<file path="src/rtl/pdm_cic_recv.sv">
// pdm_cic_recv: PDM microphone front end with CIC decimation.
//   Generates the microphone clock, captures one or two interleaved channels
//   from a shared data line (ch0 just before the pdm_clk rise, ch1 just before
//   the fall), runs an ORDER-stage CIC decimator per channel and presents
//   signed PCM frames on a valid/ready handshake with sticky overrun.
// Ports:
//   clk, resetn    system clock, asynchronous active-low reset
//   enable         run control; low clears the datapath synchronously
//   pdm_clk        microphone clock (registered)
//   pdm_data       shared PDM data line (asynchronous to clk)
//   sample_data    {ch1, ch0}, OUT_WIDTH bits each, ch0 in the low bits
//   sample_valid   frame available
//   sample_ready   consumer accepts the frame
//   overrun        sticky: a frame was replaced before it was accepted

// One CIC channel: integrators at the PDM rate, combs at the frame rate.
module pdm_cic_chan #(
    parameter int ORDER     = 3,
    parameter int W         = 20,
    parameter int OUT_WIDTH = 24
) (
    input  logic                 clk,
    input  logic                 resetn,
    input  logic                 clear_i,
    input  logic                 cap_i,
    input  logic                 bit_i,
    input  logic                 comb_i,
    output logic [OUT_WIDTH-1:0] res_o
);
    localparam int SH = (W > OUT_WIDTH) ? W - OUT_WIDTH : 0;

    logic [ORDER-1:0][W-1:0] integ_q, integ_d, dly_q, dly_d;
    logic [ORDER:0][W-1:0]   cx;
    logic signed [W-1:0]     y;
    logic [OUT_WIDTH-1:0]    res_q, res_d;

    // Integrators wrap modulo 2^W; the combs undo the wrap exactly.
    always_comb begin
        integ_d = integ_q;
        if (cap_i) begin
            integ_d[0] = integ_q[0] + (bit_i ? W'(1) : '1);
            for (int k = 1; k < ORDER; k++)
                integ_d[k] = integ_q[k] + integ_d[k-1];
        end
    end

    // Comb chain, differential delay 1: each stage subtracts its previous input.
    always_comb begin
        cx[0] = integ_q[ORDER-1];
        for (int k = 0; k < ORDER; k++)
            cx[k+1] = cx[k] - dly_q[k];
        dly_d = dly_q;
        res_d = res_q;
        if (comb_i) begin
            for (int k = 0; k < ORDER; k++)
                dly_d[k] = cx[k];
            // Signed cast sign-extends when W <= OUT_WIDTH, otherwise the
            // arithmetic shift keeps the top OUT_WIDTH bits.
            res_d = OUT_WIDTH'(y >>> SH);
        end
    end

    assign y     = cx[ORDER];
    assign res_o = res_q;

    always_ff @(posedge clk or negedge resetn) begin
        if (!resetn) begin
            integ_q <= '0;
            dly_q   <= '0;
            res_q   <= '0;
        end else if (clear_i) begin
            integ_q <= '0;
            dly_q   <= '0;
            res_q   <= '0;
        end else begin
            integ_q <= integ_d;
            dly_q   <= dly_d;
            res_q   <= res_d;
        end
    end
endmodule

module pdm_cic_recv #(
    parameter int CHANNELS  = 2,
    parameter int CLK_DIV   = 64,
    parameter int ORDER     = 3,
    parameter int DECIM     = 64,
    parameter int OUT_WIDTH = 24
) (
    input  logic                          clk,
    input  logic                          resetn,
    input  logic                          enable,
    output logic                          pdm_clk,
    input  logic                          pdm_data,
    output logic [CHANNELS*OUT_WIDTH-1:0] sample_data,
    output logic                          sample_valid,
    input  logic                          sample_ready,
    output logic                          overrun
);
    localparam int HALF = CLK_DIV / 2;
    localparam int CW   = $clog2(CLK_DIV);
    localparam int DW   = $clog2(DECIM);
    localparam int W    = ORDER * $clog2(DECIM) + 2;
    localparam int WCW  = $clog2(ORDER + 1);

    logic [CW-1:0]  cnt_q, cnt_d;
    logic           pclk_q, pclk_d;
    logic [1:0]     sync_q;
    logic [DW-1:0]  dec_q, dec_d;
    logic [WCW-1:0] warm_q, warm_d;
    logic           comb_go_q, comb_go_d, load_go_q, load_go_d;
    logic           valid_q, valid_d, ovr_q, ovr_d;
    logic [CHANNELS-1:0][OUT_WIDTH-1:0] data_q, data_d, res;
    logic           cap_l, per_end, frame;

    assign cap_l   = (cnt_q == CW'(HALF - 1));
    assign per_end = (cnt_q == CW'(CLK_DIV - 1));
    assign frame   = per_end && (dec_q == DW'(DECIM - 1));

    always_comb begin
        cnt_d     = per_end ? '0 : cnt_q + CW'(1);
        // Registered from the next count so pdm_clk tracks cnt >= HALF exactly.
        pclk_d    = (cnt_d >= CW'(HALF));
        dec_d     = dec_q;
        if (per_end)
            dec_d = frame ? '0 : dec_q + DW'(1);
        comb_go_d = frame;
        load_go_d = comb_go_q;

        data_d  = data_q;
        valid_d = valid_q;
        ovr_d   = ovr_q;
        warm_d  = warm_q;
        if (valid_q && sample_ready)
            valid_d = 1'b0;
        if (load_go_q) begin
            // The first ORDER frames are still filling the comb delays.
            if (warm_q != WCW'(ORDER)) begin
                warm_d = warm_q + WCW'(1);
            end else begin
                data_d  = res;
                valid_d = 1'b1;
                if (valid_q && !sample_ready)
                    ovr_d = 1'b1;
            end
        end

        if (!enable) begin
            cnt_d     = '0;
            pclk_d    = 1'b0;
            dec_d     = '0;
            comb_go_d = 1'b0;
            load_go_d = 1'b0;
            data_d    = '0;
            valid_d   = 1'b0;
            ovr_d     = 1'b0;
            warm_d    = '0;
        end
    end

    always_ff @(posedge clk or negedge resetn) begin
        if (!resetn) begin
            cnt_q     <= '0;
            pclk_q    <= 1'b0;
            dec_q     <= '0;
            comb_go_q <= 1'b0;
            load_go_q <= 1'b0;
            data_q    <= '0;
            valid_q   <= 1'b0;
            ovr_q     <= 1'b0;
            warm_q    <= '0;
            sync_q    <= '0;
        end else begin
            cnt_q     <= cnt_d;
            pclk_q    <= pclk_d;
            dec_q     <= dec_d;
            comb_go_q <= comb_go_d;
            load_go_q <= load_go_d;
            data_q    <= data_d;
            valid_q   <= valid_d;
            ovr_q     <= ovr_d;
            warm_q    <= warm_d;
            sync_q    <= {sync_q[0], pdm_data};
        end
    end

    for (genvar g = 0; g < CHANNELS; g++) begin : g_ch
        pdm_cic_chan #(
            .ORDER    (ORDER),
            .W        (W),
            .OUT_WIDTH(OUT_WIDTH)
        ) u_chan (
            .clk    (clk),
            .resetn (resetn),
            .clear_i(!enable),
            .cap_i  ((g == 0) ? cap_l : per_end),
            .bit_i  (sync_q[1]),
            .comb_i (comb_go_q),
            .res_o  (res[g])
        );
    end

    assign pdm_clk      = pclk_q;
    assign sample_data  = data_q;
    assign sample_valid = valid_q;
    assign overrun      = ovr_q;
endmodule

</file>
<file path="config.mk">
export PLATFORM = asap7
export DESIGN_NAME = pdm_cic_recv
export DESIGN_NICKNAME = d
export VERILOG_FILES = /design/src/rtl/pdm_cic_recv.sv
export SDC_FILE = /design/constraint.sdc
export NUM_CORES = 1
export LEC_CHECK = 0
export BUFFER_PORTS_ARGS = -buffer_cell BUFx4_ASAP7_75t_R
export CAP_MARGIN = 25
export CORE_MARGIN = 1
export CORE_UTILIZATION = 56
export CORNER = BC
export CTS_CLUSTER_DIAMETER = 10
export DETAILED_ROUTE_END_ITERATION = 16
export HOLD_SLACK_MARGIN = 10.0
export PLACE_DENSITY = 0.75
export SYNTH_ARGS = -nofsm -noshare
export SYNTH_HDL_FRONTEND = slang
export SYNTH_SLANG_ARGS = --single-unit
</file>
<file path="constraint.sdc">
# times in ps, capacitances in fF
create_clock -name clk -period 760 [get_ports clk]
set_input_delay 0 -clock clk [delete_from_list [all_inputs] [get_ports clk]]
set_output_delay 0 -clock clk [all_outputs]
set_load 0.5 [all_outputs]
</file>
After elaboration in Yosys (flattened, before gate mapping)

Index checks and enable logic that the tools add are counted.

Register bits: 357
Input bits: 5
Output and inout port bits: 51
Logic and storage cells: 94

$add $sub $neg: 15
Reductions and logical operators: 7
Multiplexer cells: 35
Eq/ne operators: 11
Magnitude comparators: 1

Operator list:

| kind                  | number |
|---|---|
| $mux W60              | 8 |
| $mux W48              | 3 |
| $add A20 B20 Y20      | 6 |
| $sub A20 B20 Y20      | 6 |
| $mux W24              | 4 |
| $mux W6               | 5 |
| $mux W20              | 1 |
| $add A6 B1 Y6 const B | 2 |
| $eq A6 B6 Y1 const B  | 2 |
| $ne A2 B1 Y1 const B  | 6 |
| $mux W1               | 11 |
| $eq A6 B5 Y1 const B  | 1 |
| $ge A6 B6 Y1 const B  | 1 |
| $mux W2               | 3 |
| $ne A2 B2 Y1 const B  | 2 |
| $reduce_and A2 Y1     | 2 |
| $logic_and A1 B1 Y1   | 3 |
| $reduce_and A3 Y1     | 1 |
| $add A2 B1 Y2 const B | 1 |
| $logic_not A1 Y1      | 1 |

Depth between registers and ports, before layout

Gate-level depths: netlist of run 1.

Word-level depth: 6
Depth in mapped cells: 26
Gate-level depth less buffers: 26

Cells and area by module

Synthesis of run 1 repeated with hierarchy kept, for this count alone.

Cell total of the unflattened synthesis: 3196
Area, all modules: 432.210 um2

Modules (own cells, without submodules):

| module                         | instances | area an instance (um2) | sequential area each (um2) | cells each |
|---|---|---|---|---|
| pdm_cic_chan at g_ch[1].u_chan | 1         | 193.360                | 53.071                     | 1436 |
| pdm_cic_chan at g_ch[0].u_chan | 1         | 193.112                | 53.071                     | 1466 |
| pdm_cic_recv                   | 1         | 45.737                 | 25.777                     | 294 |

Worst setup path after synthesis of run 1

OpenSTA, ideal clock, no wires.

Kind: reg-to-reg
Start: reg sync_q[1]
End: reg g_ch[0].u_chan.integ_q, in the netlist g_ch[0].u_chan.cx[19]
Slack: 57.1 ps
Clock period less this slack: 702.9 ps
Buffers on the path: 5
Arrival: 688.2 ps
Data required time: 745.3 ps
Cell stages (with the launch flop): 26
Setup time: 14.7 ps
Path through: DFFASRHQNx1 > BUFx3 > BUFx3 > BUFx3 > BUFx2 > XOR2x2 > XNOR2x2 > FAx1 > FAx1 > MAJx2 > OA22x2 > AO21x1 > AO21x1 > BUFx2 > AO32x1 > AO211x2 > AND2x2 > MAJx2 > MAJx2 > FAx1 > XNOR2x2 > AND4x1 > AO221x1 > XNOR2x2 > AND4x1 > AO21x1

Cells in the longest elaborated chain, start to end: 6

RTL lines:

| item                          | RTL line | RTL |
|---|---|---|
| start, declared               | 108      | `logic [1:0] sync_q;` |
| start signal, assigned        | 183      | `sync_q <= {sync_q[0], pdm_data};` |
| $mux W20                      | 41       | `integ_d[0] = integ_q[0] + (bit_i ? W'(1) : '1);` |
| $add A20 B20 Y20              | 41       |  |
| $add A20 B20 Y20 (2 in a row) | 43       | `integ_d[k] = integ_q[k] + integ_d[k-1];` |
| $mux W60                      | 40       | `if (cap_i) begin` |
| $mux W60                      | 71       | `end else if (clear_i) begin` |
| end signal, assigned          | 76       | `integ_q <= integ_d;` |
| end, declared                 | 32       | `logic [ORDER-1:0][W-1:0] integ_q, integ_d, dly_q, dly_d;` |

No other way between the ends. The select of a mux whose other input is x is not followed.
A chain may end at the register's enable or synchronous reset.

Final worst setup path of run 1

Start: reg g_ch[1].u_chan.integ_q[0] (netlist name)
End: reg g_ch[1].u_chan.integ_q, in the netlist g_ch[1].u_chan.cx[19]

Cells in the longest elaborated chain, start to end: 5

RTL lines:

| item                          | RTL line |
|---|---|
| start, declared               | 32 |
| start signal, assigned        | 76 |
| $add A20 B20 Y20              | 41 |
| $add A20 B20 Y20 (2 in a row) | 43 |
| $mux W60                      | 40 |
| $mux W60                      | 71 |

No other way between the ends. The select of a mux whose other input is x is not followed.

==> flow_results.xml, run 1 <==
<?xml version="1.0" encoding="UTF-8"?>
<metrics>
  <group name="outcome">
    <metric name="status" unit="">finished, violations left</metric>
    <metric name="violations" unit="">slew limit</metric>
  </group>
  <group name="drt">
    <metric name="number_of_design_rule_violations_left_by_the_first_detailed_router_iteration" unit="">817</metric>
    <metric name="m2_length" unit="mm">2.98</metric>
    <metric name="drt-pass1-iter-count" unit="">5</metric>
    <metric name="detailroute.wirelength.m4" unit="um">611</metric>
    <metric name="routed_wl" unit="mm">7.63</metric>
    <metric name="postRouteAntennaNets" unit="">0</metric>
    <metric name="highest-signal-layer" unit="">M5</metric>
    <metric name="m3RoutedLength" unit="mm">3.95</metric>
    <metric name="vias_per_cell" unit="">8.00</metric>
    <metric name="drt_drc_violations_left" unit="">0</metric>
    <metric name="num_vias" unit="">29319</metric>
    <metric name="wire_per_inst" unit="um">2.08</metric>
  </group>
  <group name="clock_network">
    <metric name="clockBufferDepth" unit="">3</metric>
    <metric name="clkTransAtPathRegs" unit="ps">14</metric>
    <metric name="numClockSinks" unit="">340</metric>
    <metric name="clk-insertion-delay-late" unit="ps">77</metric>
    <metric name="htree_num_levels" unit="">1</metric>
    <metric name="cts-buffers-inserted" unit="">24</metric>
    <metric name="clk_root_buffer_cell" unit="">BUFx8</metric>
    <metric name="cts.repair_timing.setup_buffer_count" unit="">0</metric>
    <metric name="tritoncts" unit="">done</metric>
  </group>
  <group name="pwr">
    <metric name="power.total" unit="uW">1150</metric>
    <metric name="power.net_switching" unit="uW">397</metric>
    <metric name="switching_share" unit="%">34.6</metric>
    <metric name="power.ir.vdd_worst" unit="mV">3.28</metric>
    <metric name="cellInternalPower" unit="uW">749</metric>
    <metric name="powerDensity" unit="nW/um^2">2510</metric>
    <metric name="clkPwrFrac" unit="%">56.7</metric>
    <metric name="power.sequential.fraction" unit="%">31.8</metric>
    <metric name="p_comb_share" unit="%">11.5</metric>
    <metric name="static-leakage-power" unit="uW">0.278</metric>
  </group>
  <group name="die">
    <metric name="floorplan.io_pins" unit="">56</metric>
    <metric name="die_height" unit="um">29.5</metric>
    <metric name="core_area" unit="sq um">750</metric>
    <metric name="die_area" unit="sq um">873</metric>
    <metric name="initial_core_util" unit="%">56.7</metric>
    <metric name="die_w" unit="um">29.5</metric>
    <metric name="number_of_standard_cell_rows_in_the_floorplan" unit="">101</metric>
  </group>
  <group name="synth">
    <metric name="synth.ff_latch_count" unit="">340</metric>
    <metric name="synthCells" unit="">3111</metric>
    <metric name="synth_top_area_share" unit="%">30.3</metric>
    <metric name="synth.top_cells.by_count" unit="">DFFASRHQNx1 (340), INVx1 (323), NAND2x1 (266)</metric>
    <metric name="synthesis.area_per_instance" unit="sq um">0.137</metric>
    <metric name="yosysTopAreaCell" unit="">DFFASRHQNx1</metric>
    <metric name="number_of_warnings_reported_in_the_yosys_synthesis_log" unit="">1</metric>
    <metric name="sequential_cell_area_fraction_in_the_yosys_report" unit="%">30.3</metric>
    <metric name="synth_area_leaders" unit="">DFFASRHQNx1 (30%), XNOR2x2 (8.8%), OA211x2 (6.1%), NAND2x1 (5.5%), INVx1 (3.3%)</metric>
    <metric name="count_leader_synth" unit="">DFFASRHQNx1</metric>
    <metric name="async_reset_ff_share" unit="%">100</metric>
    <metric name="post_synth_num_cell_types" unit="">51</metric>
    <metric name="dominantRegCellSynth" unit="">DFFASRHQNx1</metric>
    <metric name="netlist_area" unit="sq um">425</metric>
  </group>
  <group name="worst_setup_path">
    <metric name="timing.critical_path.cells" unit="">INVx1 &gt; FAx1 &gt; XOR2x2 &gt; XNOR2x2 &gt; FAx1 &gt; FAx1 &gt; INVx1 &gt; MAJx2 &gt; MAJx2 &gt; AO221x1 &gt; AOI221x1 &gt; OA21x2 &gt; OA33x2 &gt; MAJx2 &gt; MAJx2 &gt; FAx1 &gt; XOR2x2 &gt; NOR2x1 &gt; NAND2x1 &gt; AND2x2 &gt; OA21x2 &gt; OA31x2 &gt; AND5x1 &gt; OR5x1</metric>
    <metric name="worst_setup_path_startpoint" unit="">g_ch[1].u_chan.integ_q[0]$_DFFE_PN0P_</metric>
    <metric name="critical_path.endpoint" unit="">g_ch[1].u_chan.cx[19]$_DFFE_PN0P_</metric>
    <metric name="regToRegSetupSlack" unit="ps">91</metric>
    <metric name="critical_path.endpoint_type" unit="">flip-flop</metric>
    <metric name="timing.rr.end" unit="">g_ch[1].u_chan.cx[19]$_DFFE_PN0P_</metric>
    <metric name="criticalPathCategory" unit="">flip-flop to flip-flop</metric>
    <metric name="data_required_time_of_the_critical_path" unit="ps">822</metric>
    <metric name="timing.critical_path.arrival" unit="ps">731</metric>
    <metric name="critical_path.reg2reg.startpoint" unit="">g_ch[1].u_chan.integ_q[0]$_DFFE_PN0P_</metric>
    <metric name="slowest_stage" unit="">DFFASRHQNx1</metric>
    <metric name="maximum_fanout_along_the_worst_path" unit="">6</metric>
    <metric name="critPathMaxStageDelay" unit="ps">59</metric>
    <metric name="r2r_cells" unit="">24</metric>
    <metric name="kind_of_launch_point_of_the_worst_setup_path" unit="">flip-flop</metric>
  </group>
  <group name="finish">
    <metric name="fillers" unit="">3710</metric>
    <metric name="n_antenna_cell" unit="">0</metric>
    <metric name="finish.net_count" unit="">3434</metric>
    <metric name="layout-area-overhead-vs-synth" unit="%">7.41</metric>
    <metric name="fraction_of_layout_instances_using_a_drive_strength_above_1" unit="%">34.3</metric>
  </group>
  <group name="global_route">
    <metric name="first_pass_grt_wire_length" unit="mm">12.6</metric>
    <metric name="globalRouteOverflowTotal" unit="">0</metric>
    <metric name="gr-usage-all-layers" unit="%">10.3</metric>
    <metric name="grt_max_degree" unit="">171</metric>
    <metric name="grt_pass1_vias" unit="">26622</metric>
  </group>
  <group name="sta">
    <metric name="hold_ws" unit="ps">12.9</metric>
    <metric name="slew_headroom" unit="%">-0.134</metric>
    <metric name="final.period_utilization" unit="%">88.0</metric>
    <metric name="finalSetupViolations" unit="">0</metric>
    <metric name="report.final.hold_viol_count" unit="">0</metric>
    <metric name="sum_of_negative_setup_slack" unit="ps">0</metric>
    <metric name="drv_slew" unit="">4</metric>
    <metric name="fin_worst_skew" unit="ps">10.5</metric>
    <metric name="worst_slew_pin_slew" unit="ps">320</metric>
    <metric name="grt_setup_unrepaired" unit="">false</metric>
    <metric name="post-route-min-period" unit="ps">669</metric>
    <metric name="timing.fmax" unit="GHz">1.50</metric>
  </group>
  <group name="job">
    <metric name="cap_viol_max_count" unit="">0</metric>
  </group>
  <group name="placement">
    <metric name="gp_routability_congestion" unit="">0.581</metric>
    <metric name="io_buffers" unit="">55</metric>
    <metric name="detailedPlacementHpwl" unit="mm">5.37</metric>
  </group>
  <group name="min_path">
    <metric name="min-delay-path-class" unit="">input port to flip-flop</metric>
  </group>
</metrics>
==> final cells by class <==
cell class	count	area, sq um	area share (%)
repair buffers	100	10.2	2.24
flip-flops and latches	340	129	28.2
inverters	326	14.3	3.13
tie cells	340	14.9	3.26
clock buffers	29	8.35	1.83
well taps	253	7.38	1.62
clock inverters	14	4.62	1.01
multi-input cells	2261	268	58.7
==> kinds of logic after synthesis <==
group,synth area share (%)
compound gates,25.2
fa+ha+maj,4.57
xor+xnor,11.8
buf+inv,6.65
other cells,0.0103
simple gates,21.5
flops,30.3
==> stage by stage <==
stage / cells / util (%) / worst slack [ps] / instance area, sq um
2_1_floorplan: 3450 / - / 57.1 / 440
3_3_place_gp: 3589 / 58.8 / 100 / 440
3_5_place_dp: 3590 / 58.8 / 94.2 / 441
4_1_cts: 3658 / 60.8 / 91.4 / 456
5_1_grt: 3663 / 60.9 / 69.2 / 456
6_report: 3663 / 60.9 / 91.1 / 456
==> timing repair <==
item,4_1_cts,5_1_grt
endpoints found under the setup margin,0,0
endpoints found under the hold margin,225,29
hold buffers,25,2
==> critical path, delay by kind of cell (launching register included) <==
| family | cells | cell delay, ps |
|---|---|---|
| adder cells (fa/ha/maj) | 8 | 234 |
| XOR/XNOR | 3 | 100 |
| AO/OA/AOI/OAI | 6 | 136 |
| AND/OR/NAND/NOR | 5 | 83 |
| buffers and inverters | 2 | 41 |
| flip-flops | 1 | 59 |
==> state kept, by name, summed over array words and instances, names as in the netlist <==
register	count
g_ch.u_chan.dly_q	120
g_ch.u_chan.integ_q	80
g_ch.u_chan.cx	40
g_ch.u_chan.res_o	40
sample_data	40
cnt_q	6
dec_q	6
sync_q	2
warm_q	2
comb_go_q	1
load_go_q	1
overrun	1
sample_valid	1
==> metal layers <==
layer	vias to the layer above	GRT usage, %
M1	11086	-
M7	-	0
M3	1468	22.3
M5	0	1.02
M2	16702	25.4
M4	63	1.30
M6	0	0
==> cell usage in the layout, fill, tap and decap left out, types with 34 or more instances in the layout <==
cell / n
MAJx2: 92
OAI22x1: 35
BUFx4: 54
AOI21x1: 48
OR2x2: 76
FAx1: 36
AND2x2: 157
AND4x1: 47
DFFASRHQNx1: 340
AO221x1: 34
XNOR2x2: 234
XOR2x2: 72
AO32x1: 40
TIEHIx1: 340
OR3x1: 112
OAI21x1: 66
AND3x1: 122
AO21x1: 127
AO22x1: 80
OA21x2: 76
INVx1: 323
OR4x1: 41
OA211x2: 221
NOR2x1: 79
NAND2x1: 266
==> worst min path at each step <==
stage	start	to	depth (start not counted)
after floorplan	resetn	cnt_q[0]$_DFF_PN0_	0
after global placement	pdm_data	sync_q[0]$_DFF_PN0_	1
final	enable	g_ch[0].u_chan.cx[16]$_DFFE_PN0P_	6
after global routing	enable	g_ch[0].u_chan.cx[14]$_DFFE_PN0P_	6
after detailed placement	pdm_data	sync_q[0]$_DFF_PN0_	1
after CTS	sample_ready	sample_valid$_DFF_PN0_	9
==> power groups by stage <==
stage / sequential [uW] / combinational (uW) / clock, uW
6_report: 365 / 132 / 649
5_1_grt: 364 / 138 / 678
3_3_place_gp: 375 / 125 / 0
4_1_cts: 365 / 130 / 658
2_1_floorplan: 375 / 107 / 0
3_5_place_dp: 375 / 127 / 0
Power figures use the tool's default switching activity.
==> inputs of run 2 (changes only) <==
Settings changed: CORE_UTILIZATION 56 to 64, PLACE_DENSITY 0.75 to 0.83.
==> run 2 against run 1 <==
The run now ends clean. Sequential cell count stayed put. Critical path depth is 2 lower. Register-to-register slack lost 13 ps. Via count is 0.20% higher. Global-route usage increased by 1.3 points. Count of clock-buffer cells in the layout down 3. First-iteration DRC count up 11%. Largest power group unchanged. Largest cell class unchanged. Clock skew fell by 1.4 ps. Final cell count fell by 0.74%. Die area shrank 12%. Fmax shrank 2.0%.
==> flow_results.xml, run 2 (synthesis gave the netlist of run 1 again) <==
<?xml version="1.0" encoding="UTF-8"?>
<metrics>
  <group name="outcome">
    <metric name="status" unit="">finished clean</metric>
  </group>
  <group name="sta">
    <metric name="sum_of_negative_setup_slack" unit="ps">0</metric>
    <metric name="worst_slew_pin_slew" unit="ps">298</metric>
    <metric name="drv_slew" unit="">0</metric>
    <metric name="slew_headroom" unit="%">6.91</metric>
    <metric name="timing.fmax" unit="GHz">1.47</metric>
    <metric name="grt_setup_unrepaired" unit="">false</metric>
    <metric name="post-route-min-period" unit="ps">682</metric>
    <metric name="final.period_utilization" unit="%">89.8</metric>
    <metric name="report.final.hold_viol_count" unit="">0</metric>
    <metric name="fin_worst_skew" unit="ps">9.13</metric>
    <metric name="finalSetupViolations" unit="">0</metric>
  </group>
  <group name="finish">
    <metric name="multi_input_area" unit="sq um">268</metric>
    <metric name="layout-area-overhead-vs-synth" unit="%">6.58</metric>
    <metric name="n_antenna_cell" unit="">0</metric>
    <metric name="flip_flop_and_latch_area" unit="sq um">129</metric>
    <metric name="finish.net_count" unit="">3423</metric>
    <metric name="fin_util" unit="%">68.7</metric>
    <metric name="largest_register" unit="">g_ch.u_chan.dly_q</metric>
    <metric name="flip_flop_count_of_the_largest_register_after_layout" unit="">120</metric>
    <metric name="fillers" unit="">3174</metric>
    <metric name="final_cell_mix" unit="">DFFASRHQNx1 (340), TIEHIx1 (340), INVx1 (323), NAND2x1 (266), XNOR2x2 (234)</metric>
    <metric name="largestRegisters" unit="">g_ch.u_chan.dly_q: 120 flops, g_ch.u_chan.integ_q: 80 flops</metric>
    <metric name="fraction_of_layout_instances_using_a_drive_strength_above_1" unit="%">34.1</metric>
  </group>
  <group name="worst_setup_path">
    <metric name="data_required_time_of_the_critical_path" unit="ps">818</metric>
    <metric name="kind_of_launch_point_of_the_worst_setup_path" unit="">flip-flop</metric>
    <metric name="critical_path.reg2reg.startpoint" unit="">sync_q[1]$_DFF_PN0_</metric>
    <metric name="r2r_cells" unit="">22</metric>
    <metric name="criticalPathCategory" unit="">flip-flop to flip-flop</metric>
    <metric name="regToRegSetupSlack" unit="ps">78</metric>
    <metric name="critical_path.endpoint_type" unit="">flip-flop</metric>
    <metric name="maximum_fanout_along_the_worst_path" unit="">44</metric>
    <metric name="timing.rr.end" unit="">g_ch[1].u_chan.cx[19]$_DFFE_PN0P_</metric>
    <metric name="timing.critical_path.arrival" unit="ps">740</metric>
  </group>
  <group name="clock_network">
    <metric name="clk-insertion-delay-late" unit="ps">75</metric>
    <metric name="clk_root_buffer_cell" unit="">BUFx8</metric>
    <metric name="clockBufferDepth" unit="">3</metric>
    <metric name="tritoncts" unit="">done</metric>
    <metric name="htree_num_levels" unit="">1</metric>
    <metric name="cts.repair_timing.setup_buffer_count" unit="">0</metric>
    <metric name="clkTransAtPathRegs" unit="ps">15</metric>
    <metric name="numClockSinks" unit="">340</metric>
    <metric name="cts-buffers-inserted" unit="">22</metric>
  </group>
  <group name="die">
    <metric name="core_area" unit="sq um">659</metric>
    <metric name="die_w" unit="um">27.8</metric>
    <metric name="floorplan.io_pins" unit="">56</metric>
    <metric name="initial_core_util" unit="%">64.4</metric>
    <metric name="number_of_standard_cell_rows_in_the_floorplan" unit="">95</metric>
    <metric name="die_area" unit="sq um">771</metric>
    <metric name="die_height" unit="um">27.8</metric>
  </group>
  <group name="min_path">
    <metric name="min-delay-path-class" unit="">input port to asynchronous set/reset pin</metric>
  </group>
  <group name="pwr">
    <metric name="power.ir.vdd_worst" unit="mV">2.06</metric>
    <metric name="powerDensity" unit="nW/um^2">2400</metric>
    <metric name="static-leakage-power" unit="uW">0.276</metric>
  </group>
  <group name="global_route">
    <metric name="grt_pass1_vias" unit="">26554</metric>
    <metric name="grt.m4_usage" unit="%">1.56</metric>
    <metric name="grt_use_m3" unit="%">25.3</metric>
    <metric name="globalRouteOverflowTotal" unit="">0</metric>
    <metric name="fraction_of_m2_tracks_used_by_global_routing" unit="%">28.3</metric>
    <metric name="grt_max_degree" unit="">157</metric>
    <metric name="first_pass_grt_wire_length" unit="mm">12.5</metric>
    <metric name="most_crowded_layer_gr" unit="">M2</metric>
    <metric name="gr-usage-all-layers" unit="%">11.6</metric>
  </group>
  <group name="drt">
    <metric name="num_vias" unit="">29378</metric>
    <metric name="wire_per_inst" unit="um">2.07</metric>
    <metric name="routed_wl" unit="mm">7.53</metric>
    <metric name="postRouteAntennaNets" unit="">0</metric>
    <metric name="number_of_design_rule_violations_left_by_the_first_detailed_router_iteration" unit="">909</metric>
    <metric name="drt_drc_violations_left" unit="">0</metric>
    <metric name="vias_per_cell" unit="">8.08</metric>
    <metric name="drt-pass1-iter-count" unit="">4</metric>
  </group>
  <group name="placement">
    <metric name="gp_routability_congestion" unit="">0.568</metric>
    <metric name="detailedPlacementHpwl" unit="mm">5.28</metric>
    <metric name="io_buffers" unit="">55</metric>
  </group>
  <group name="job">
    <metric name="cap_viol_max_count" unit="">0</metric>
  </group>
</metrics>
run 2: layout make-up:
cell class	count	share of cell area, %
Clock buffer	26	1.65
Sequential cell	340	28.5
Tie cell	340	3.28
Inverter	326	3.16
Timing Repair Buffer	91	2.00
Clock inverter	14	0.786
Tap cell	238	1.53
Multi-Input combinational cell	2261	59.1
run 2: where the power goes:
part           switching (uW)  internal (uW)
registers               0.825            364
clock network             291            300
logic                    85.9           44.6
total                     378            709
run 2: per-layer routing:
metal | part of all wire (%) | wire, um | up-vias
M6 | 0 | 0 | 0
M4 | 9.9 | 748 | 63
M5 | 0.94 | 71 | 0
M3 | 52 | 3940 | 1652
M7 | 0 | 0 | -
M2 | 37 | 2770 | 16600
M1 | - | - | 11063
run 2: timing repair:
item                                   4_1_cts  5_1_grt
setup endpoints to repair                    0        0
hold buffers                                23        0
endpoints found under the hold margin      200        0
run 2: through the flow:
step	instances	total power, uW	setup WS [ps]	area, sq um	hold slack, ps
detailed placement	3573	501	85.2	440	6.48
global route	3636	1120	63.0	453	17.0
global placement	3572	500	94.5	440	6.34
CTS	3636	1090	82.0	453	15.7
floorplan	3450	482	57.1	440	-16.9
finish	3636	1090	77.7	453	10.1
run 2: worst max-delay path by stage:
stage / depth (start not counted) / slack (ps) / startpoint / endpoint
floorplan: 25 / 57 / sync_q[1]$_DFF_PN0_ / g_ch[0].u_chan.cx[19]$_DFFE_PN0P_
global route: 22 / 63 / sync_q[1]$_DFF_PN0_ / g_ch[1].u_chan.cx[19]$_DFFE_PN0P_
CTS: 22 / 82 / sync_q[1]$_DFF_PN0_ / g_ch[1].u_chan.cx[19]$_DFFE_PN0P_
finish: 22 / 78 / sync_q[1]$_DFF_PN0_ / g_ch[1].u_chan.cx[19]$_DFFE_PN0P_
detailed placement: 22 / 85 / sync_q[1]$_DFF_PN0_ / g_ch[1].u_chan.cx[19]$_DFFE_PN0P_
global placement: 22 / 95 / sync_q[1]$_DFF_PN0_ / g_ch[1].u_chan.cx[19]$_DFFE_PN0P_
run 2: worst max-delay path, stage by stage (launching register included):
cell and delay [ps]:
DFFASRHQNx1 58, BUFx3 49, INVx2 49, BUFx3 43, OA21x2 28, OR5x1 32
OA211x2 34, XNOR2x1 17, OA211x2 29, AOI221x1 18, OA31x2 25, OA33x2 20
MAJx2 18, MAJx2 19, FAx1 51, XOR2x2 36, NOR2x1 9, NAND2x1 11
AND2x2 18, OA21x2 15, OA31x2 25, AND5x1 30, OR5x1 17
==> inputs of run 3 (changes only) <==
--- a/config.mk
+++ b/config.mk
@@ -7,2 +7,3 @@
 export LEC_CHECK = 0
+export ABC_CLOCK_PERIOD_IN_PS = 760
 export BUFFER_PORTS_ARGS = -buffer_cell BUFx4_ASAP7_75t_R
==> constraint.sdc (replaced) <==
# times in ps, capacitances in fF
create_clock -name clk -period 760 [get_ports clk]
set_input_delay 114 -clock clk [delete_from_list [all_inputs] [get_ports clk]]
set_output_delay 114 -clock clk [all_outputs]
set_load 0.5 [all_outputs]
==> run 3 against run 2 <==
The flow now finishes with violations (slew limit). Critical path depth did not move. Die area unchanged. Combinational power about the same. Via count shrank 0.81%. Non-clock buffer count fell by 21. Wire length is 1.6% lower. Count of clock-buffer cells in the layout increased by 3. Sequential share of layout area grew 0.13 points. Sequential power hardly changed. Setup slack better by 4.7 ps. Register-to-register slack improved by 5 ps. Critical endpoint unchanged.
==> flow_results.xml, run 3 (synthesis gave the netlist of run 1 again) <==
<?xml version="1.0" encoding="UTF-8"?>
<metrics>
  <group name="drt">
    <metric name="routed_wl" unit="mm">7.40</metric>
    <metric name="drt-pass1-iter-count" unit="">4</metric>
    <metric name="vias_per_cell" unit="">8.06</metric>
    <metric name="m3RoutedLength" unit="mm">3.90</metric>
    <metric name="drt_drc_violations_left" unit="">0</metric>
    <metric name="m2_length" unit="mm">2.70</metric>
    <metric name="detailroute.wirelength.m4" unit="um">723</metric>
    <metric name="number_of_design_rule_violations_left_by_the_first_detailed_router_iteration" unit="">843</metric>
    <metric name="num_vias" unit="">29141</metric>
    <metric name="wire_per_inst" unit="um">2.05</metric>
    <metric name="postRouteAntennaNets" unit="">0</metric>
  </group>
  <group name="finish">
    <metric name="finish.net_count" unit="">3402</metric>
    <metric name="fillers" unit="">3207</metric>
    <metric name="design_area" unit="sq um">451</metric>
    <metric name="final_cell_mix" unit="">DFFASRHQNx1 (340), TIEHIx1 (340), INVx1 (323), NAND2x1 (266), XNOR2x2 (234)</metric>
    <metric name="layout-area-overhead-vs-synth" unit="%">6.09</metric>
    <metric name="fraction_of_layout_instances_using_a_drive_strength_above_1" unit="%">33.7</metric>
    <metric name="flip_flop_count_of_the_largest_register_after_layout" unit="">120</metric>
    <metric name="n_antenna_cell" unit="">0</metric>
    <metric name="largestRegisters" unit="">g_ch.u_chan.dly_q: 120 flops, g_ch.u_chan.integ_q: 80 flops</metric>
    <metric name="largest_register" unit="">g_ch.u_chan.dly_q</metric>
  </group>
  <group name="global_route">
    <metric name="first_pass_grt_wire_length" unit="mm">12.3</metric>
    <metric name="grt_max_degree" unit="">174</metric>
    <metric name="grt_pass1_vias" unit="">26535</metric>
    <metric name="gr-usage-all-layers" unit="%">11.4</metric>
    <metric name="globalRouteOverflowTotal" unit="">0</metric>
  </group>
  <group name="placement">
    <metric name="gp_routability_congestion" unit="">0.571</metric>
    <metric name="dpl-instance-area" unit="sq um">440</metric>
    <metric name="io_buffers" unit="">55</metric>
    <metric name="detailedPlacementHpwl" unit="mm">5.30</metric>
  </group>
  <group name="pwr">
    <metric name="static-leakage-power" unit="uW">0.276</metric>
    <metric name="clkPwrFrac" unit="%">54.5</metric>
    <metric name="power.net_switching" unit="uW">357</metric>
    <metric name="cellInternalPower" unit="uW">726</metric>
    <metric name="p_comb_share" unit="%">11.8</metric>
    <metric name="switching_share" unit="%">33.0</metric>
    <metric name="powerDensity" unit="nW/um^2">2400</metric>
    <metric name="power.sequential.fraction" unit="%">33.7</metric>
    <metric name="power.ir.vdd_worst" unit="mV">2.28</metric>
  </group>
  <group name="sta">
    <metric name="grt_setup_unrepaired" unit="">false</metric>
    <metric name="sum_of_negative_setup_slack" unit="ps">0</metric>
    <metric name="post-route-min-period" unit="ps">678</metric>
    <metric name="timing.fmax" unit="GHz">1.48</metric>
    <metric name="hold_ws" unit="ps">27.9</metric>
    <metric name="worst_slew_pin_slew" unit="ps">348</metric>
    <metric name="finalSetupViolations" unit="">0</metric>
    <metric name="slew_headroom" unit="%">-8.72</metric>
    <metric name="fin_worst_skew" unit="ps">9.04</metric>
    <metric name="drv_slew" unit="">38</metric>
    <metric name="report.final.hold_viol_count" unit="">0</metric>
    <metric name="final.period_utilization" unit="%">89.2</metric>
  </group>
  <group name="clock_network">
    <metric name="postCtsHoldBufs" unit="">0</metric>
    <metric name="clk-insertion-delay-late" unit="ps">74</metric>
    <metric name="cts.repair_timing.setup_buffer_count" unit="">0</metric>
    <metric name="clockBufferDepth" unit="">3</metric>
    <metric name="tritoncts" unit="">done</metric>
    <metric name="clk_root_buffer_cell" unit="">BUFx8</metric>
    <metric name="post_cts_resize_count" unit="">0</metric>
    <metric name="htree_num_levels" unit="">1</metric>
    <metric name="numClockSinks" unit="">340</metric>
    <metric name="cts-buffers-inserted" unit="">22</metric>
    <metric name="clkTransAtPathRegs" unit="ps">13</metric>
  </group>
  <group name="worst_setup_path">
    <metric name="critical_path.endpoint_type" unit="">flip-flop</metric>
    <metric name="data_required_time_of_the_critical_path" unit="ps">817</metric>
    <metric name="kind_of_launch_point_of_the_worst_setup_path" unit="">flip-flop</metric>
    <metric name="timing.critical_path.arrival" unit="ps">734</metric>
    <metric name="timing.critical_path.cells" unit="">BUFx3 &gt; INVx2 &gt; BUFx3 &gt; OA21x2 &gt; OR5x1 &gt; OA211x2 &gt; XNOR2x1 &gt; OA211x2 &gt; AOI221x1 &gt; OA31x2 &gt; OA33x2 &gt; MAJx2 &gt; MAJx2 &gt; FAx1 &gt; XOR2x2 &gt; NOR2x1 &gt; NAND2x1 &gt; AND2x2 &gt; OA21x2 &gt; OA31x2 &gt; AND5x1 &gt; OR5x1</metric>
    <metric name="critPathMaxStageDelay" unit="ps">57</metric>
    <metric name="slowest_stage" unit="">DFFASRHQNx1</metric>
    <metric name="criticalPathCategory" unit="">flip-flop to flip-flop</metric>
    <metric name="maximum_fanout_along_the_worst_path" unit="">44</metric>
  </group>
  <group name="outcome">
    <metric name="status" unit="">finished, violations left</metric>
    <metric name="violations" unit="">slew limit</metric>
  </group>
  <group name="die">
    <metric name="core_area" unit="sq um">659</metric>
    <metric name="floorplan.io_pins" unit="">56</metric>
    <metric name="die_area" unit="sq um">771</metric>
    <metric name="die_height" unit="um">27.8</metric>
    <metric name="initial_core_util" unit="%">64.4</metric>
    <metric name="die_w" unit="um">27.8</metric>
    <metric name="number_of_standard_cell_rows_in_the_floorplan" unit="">95</metric>
  </group>
  <group name="job">
    <metric name="cap_viol_max_count" unit="">0</metric>
  </group>
  <group name="min_path">
    <metric name="min-delay-path-class" unit="">flip-flop to flip-flop</metric>
  </group>
</metrics>
run 3: cell types whose count changed in the layout (fill, tap and decap cells not counted), moves of 2 or more:
cell / previous run / this run
INVx4: 2 / 0
BUFx12: 2 / 5
INVx5: 1 / 3
CKINVDCx5p33: 3 / 0
INVx3: 1 / 3
BUFx2: 23 / 1
run 3: path summary, 6_finish.rpt:
check / start / endpoint / slack [ps] / cells past startpoint
setup / recovery: sync_q[1]$_DFF_PN0_ / g_ch[1].u_chan.cx[19]$_DFFE_PN0P_ / 82 / 22
max in group asynchronous: resetn / g_ch[1].u_chan.dly_q[39]$_DFFE_PN0P_ / 478 / 2
setup reg to reg: sync_q[1]$_DFF_PN0_ / g_ch[1].u_chan.cx[19]$_DFFE_PN0P_ / 82 / 22
min in group asynchronous: resetn / sample_data[17]$_DFFE_PN0P_ / 62 / 1
hold / removal: sync_q[0]$_DFF_PN0_ / sync_q[1]$_DFF_PN0_ / 28 / 1
hold reg to reg: sync_q[0]$_DFF_PN0_ / sync_q[1]$_DFF_PN0_ / 28 / 1
run 3: through the flow:
step | instances | setup WS (ps) | util [%] | total power [uW]
final | 3615 | 82.4 | 68.4 | 1080
after global routing | 3615 | 62.7 | 68.4 | 1110
after CTS | 3615 | 85.1 | 68.4 | 1090
after detailed placement | 3575 | 88.7 | 66.8 | 501
after global placement | 3573 | 94.2 | 66.7 | 499
after floorplan | 3450 | 57.1 | - | 482
run 3: metal layers:
metal	share of wire (%)	vias to the layer above	GRT usage, %
M5	0.99	0	0.999
M7	0	-	0
M3	53	1625	24.8
M6	0	0	0
M4	9.8	70	1.33
M2	37	16424	28.1
M1	-	11022	-
run 3: critical path, delay by kind of cell, from the launching register on:
kind,cells,cell delay [ps]
AND/OR/NAND/NOR,6,116
flip-flops,1,57
buffers and inverters,3,139
AO/OA/AOI/OAI,8,196
XOR/XNOR,2,54
adder cells (fa/ha/maj),3,88
run 3: power by group through the flow:
stage	Sequential (uW)	Combinational [uW]	Clock, uW
final	365	128	590
after global routing	365	134	615
after CTS	366	127	596
after detailed placement	375	126	0
after global placement	375	125	0
after floorplan	375	107	0
run 3: final cells by class:
type                            instances  area (sq um)  area share [%]
Clock buffer                           29          8.18            1.81
Clock inverter                         11          2.14           0.475
Inverter                              326          14.3            3.17
Multi-Input combinational cell       2261           268            59.4
Sequential cell                       340           129            28.6
Tap cell                              238          6.94            1.54
Tie cell                              340          14.9            3.30
Timing Repair Buffer                   70          7.70            1.71
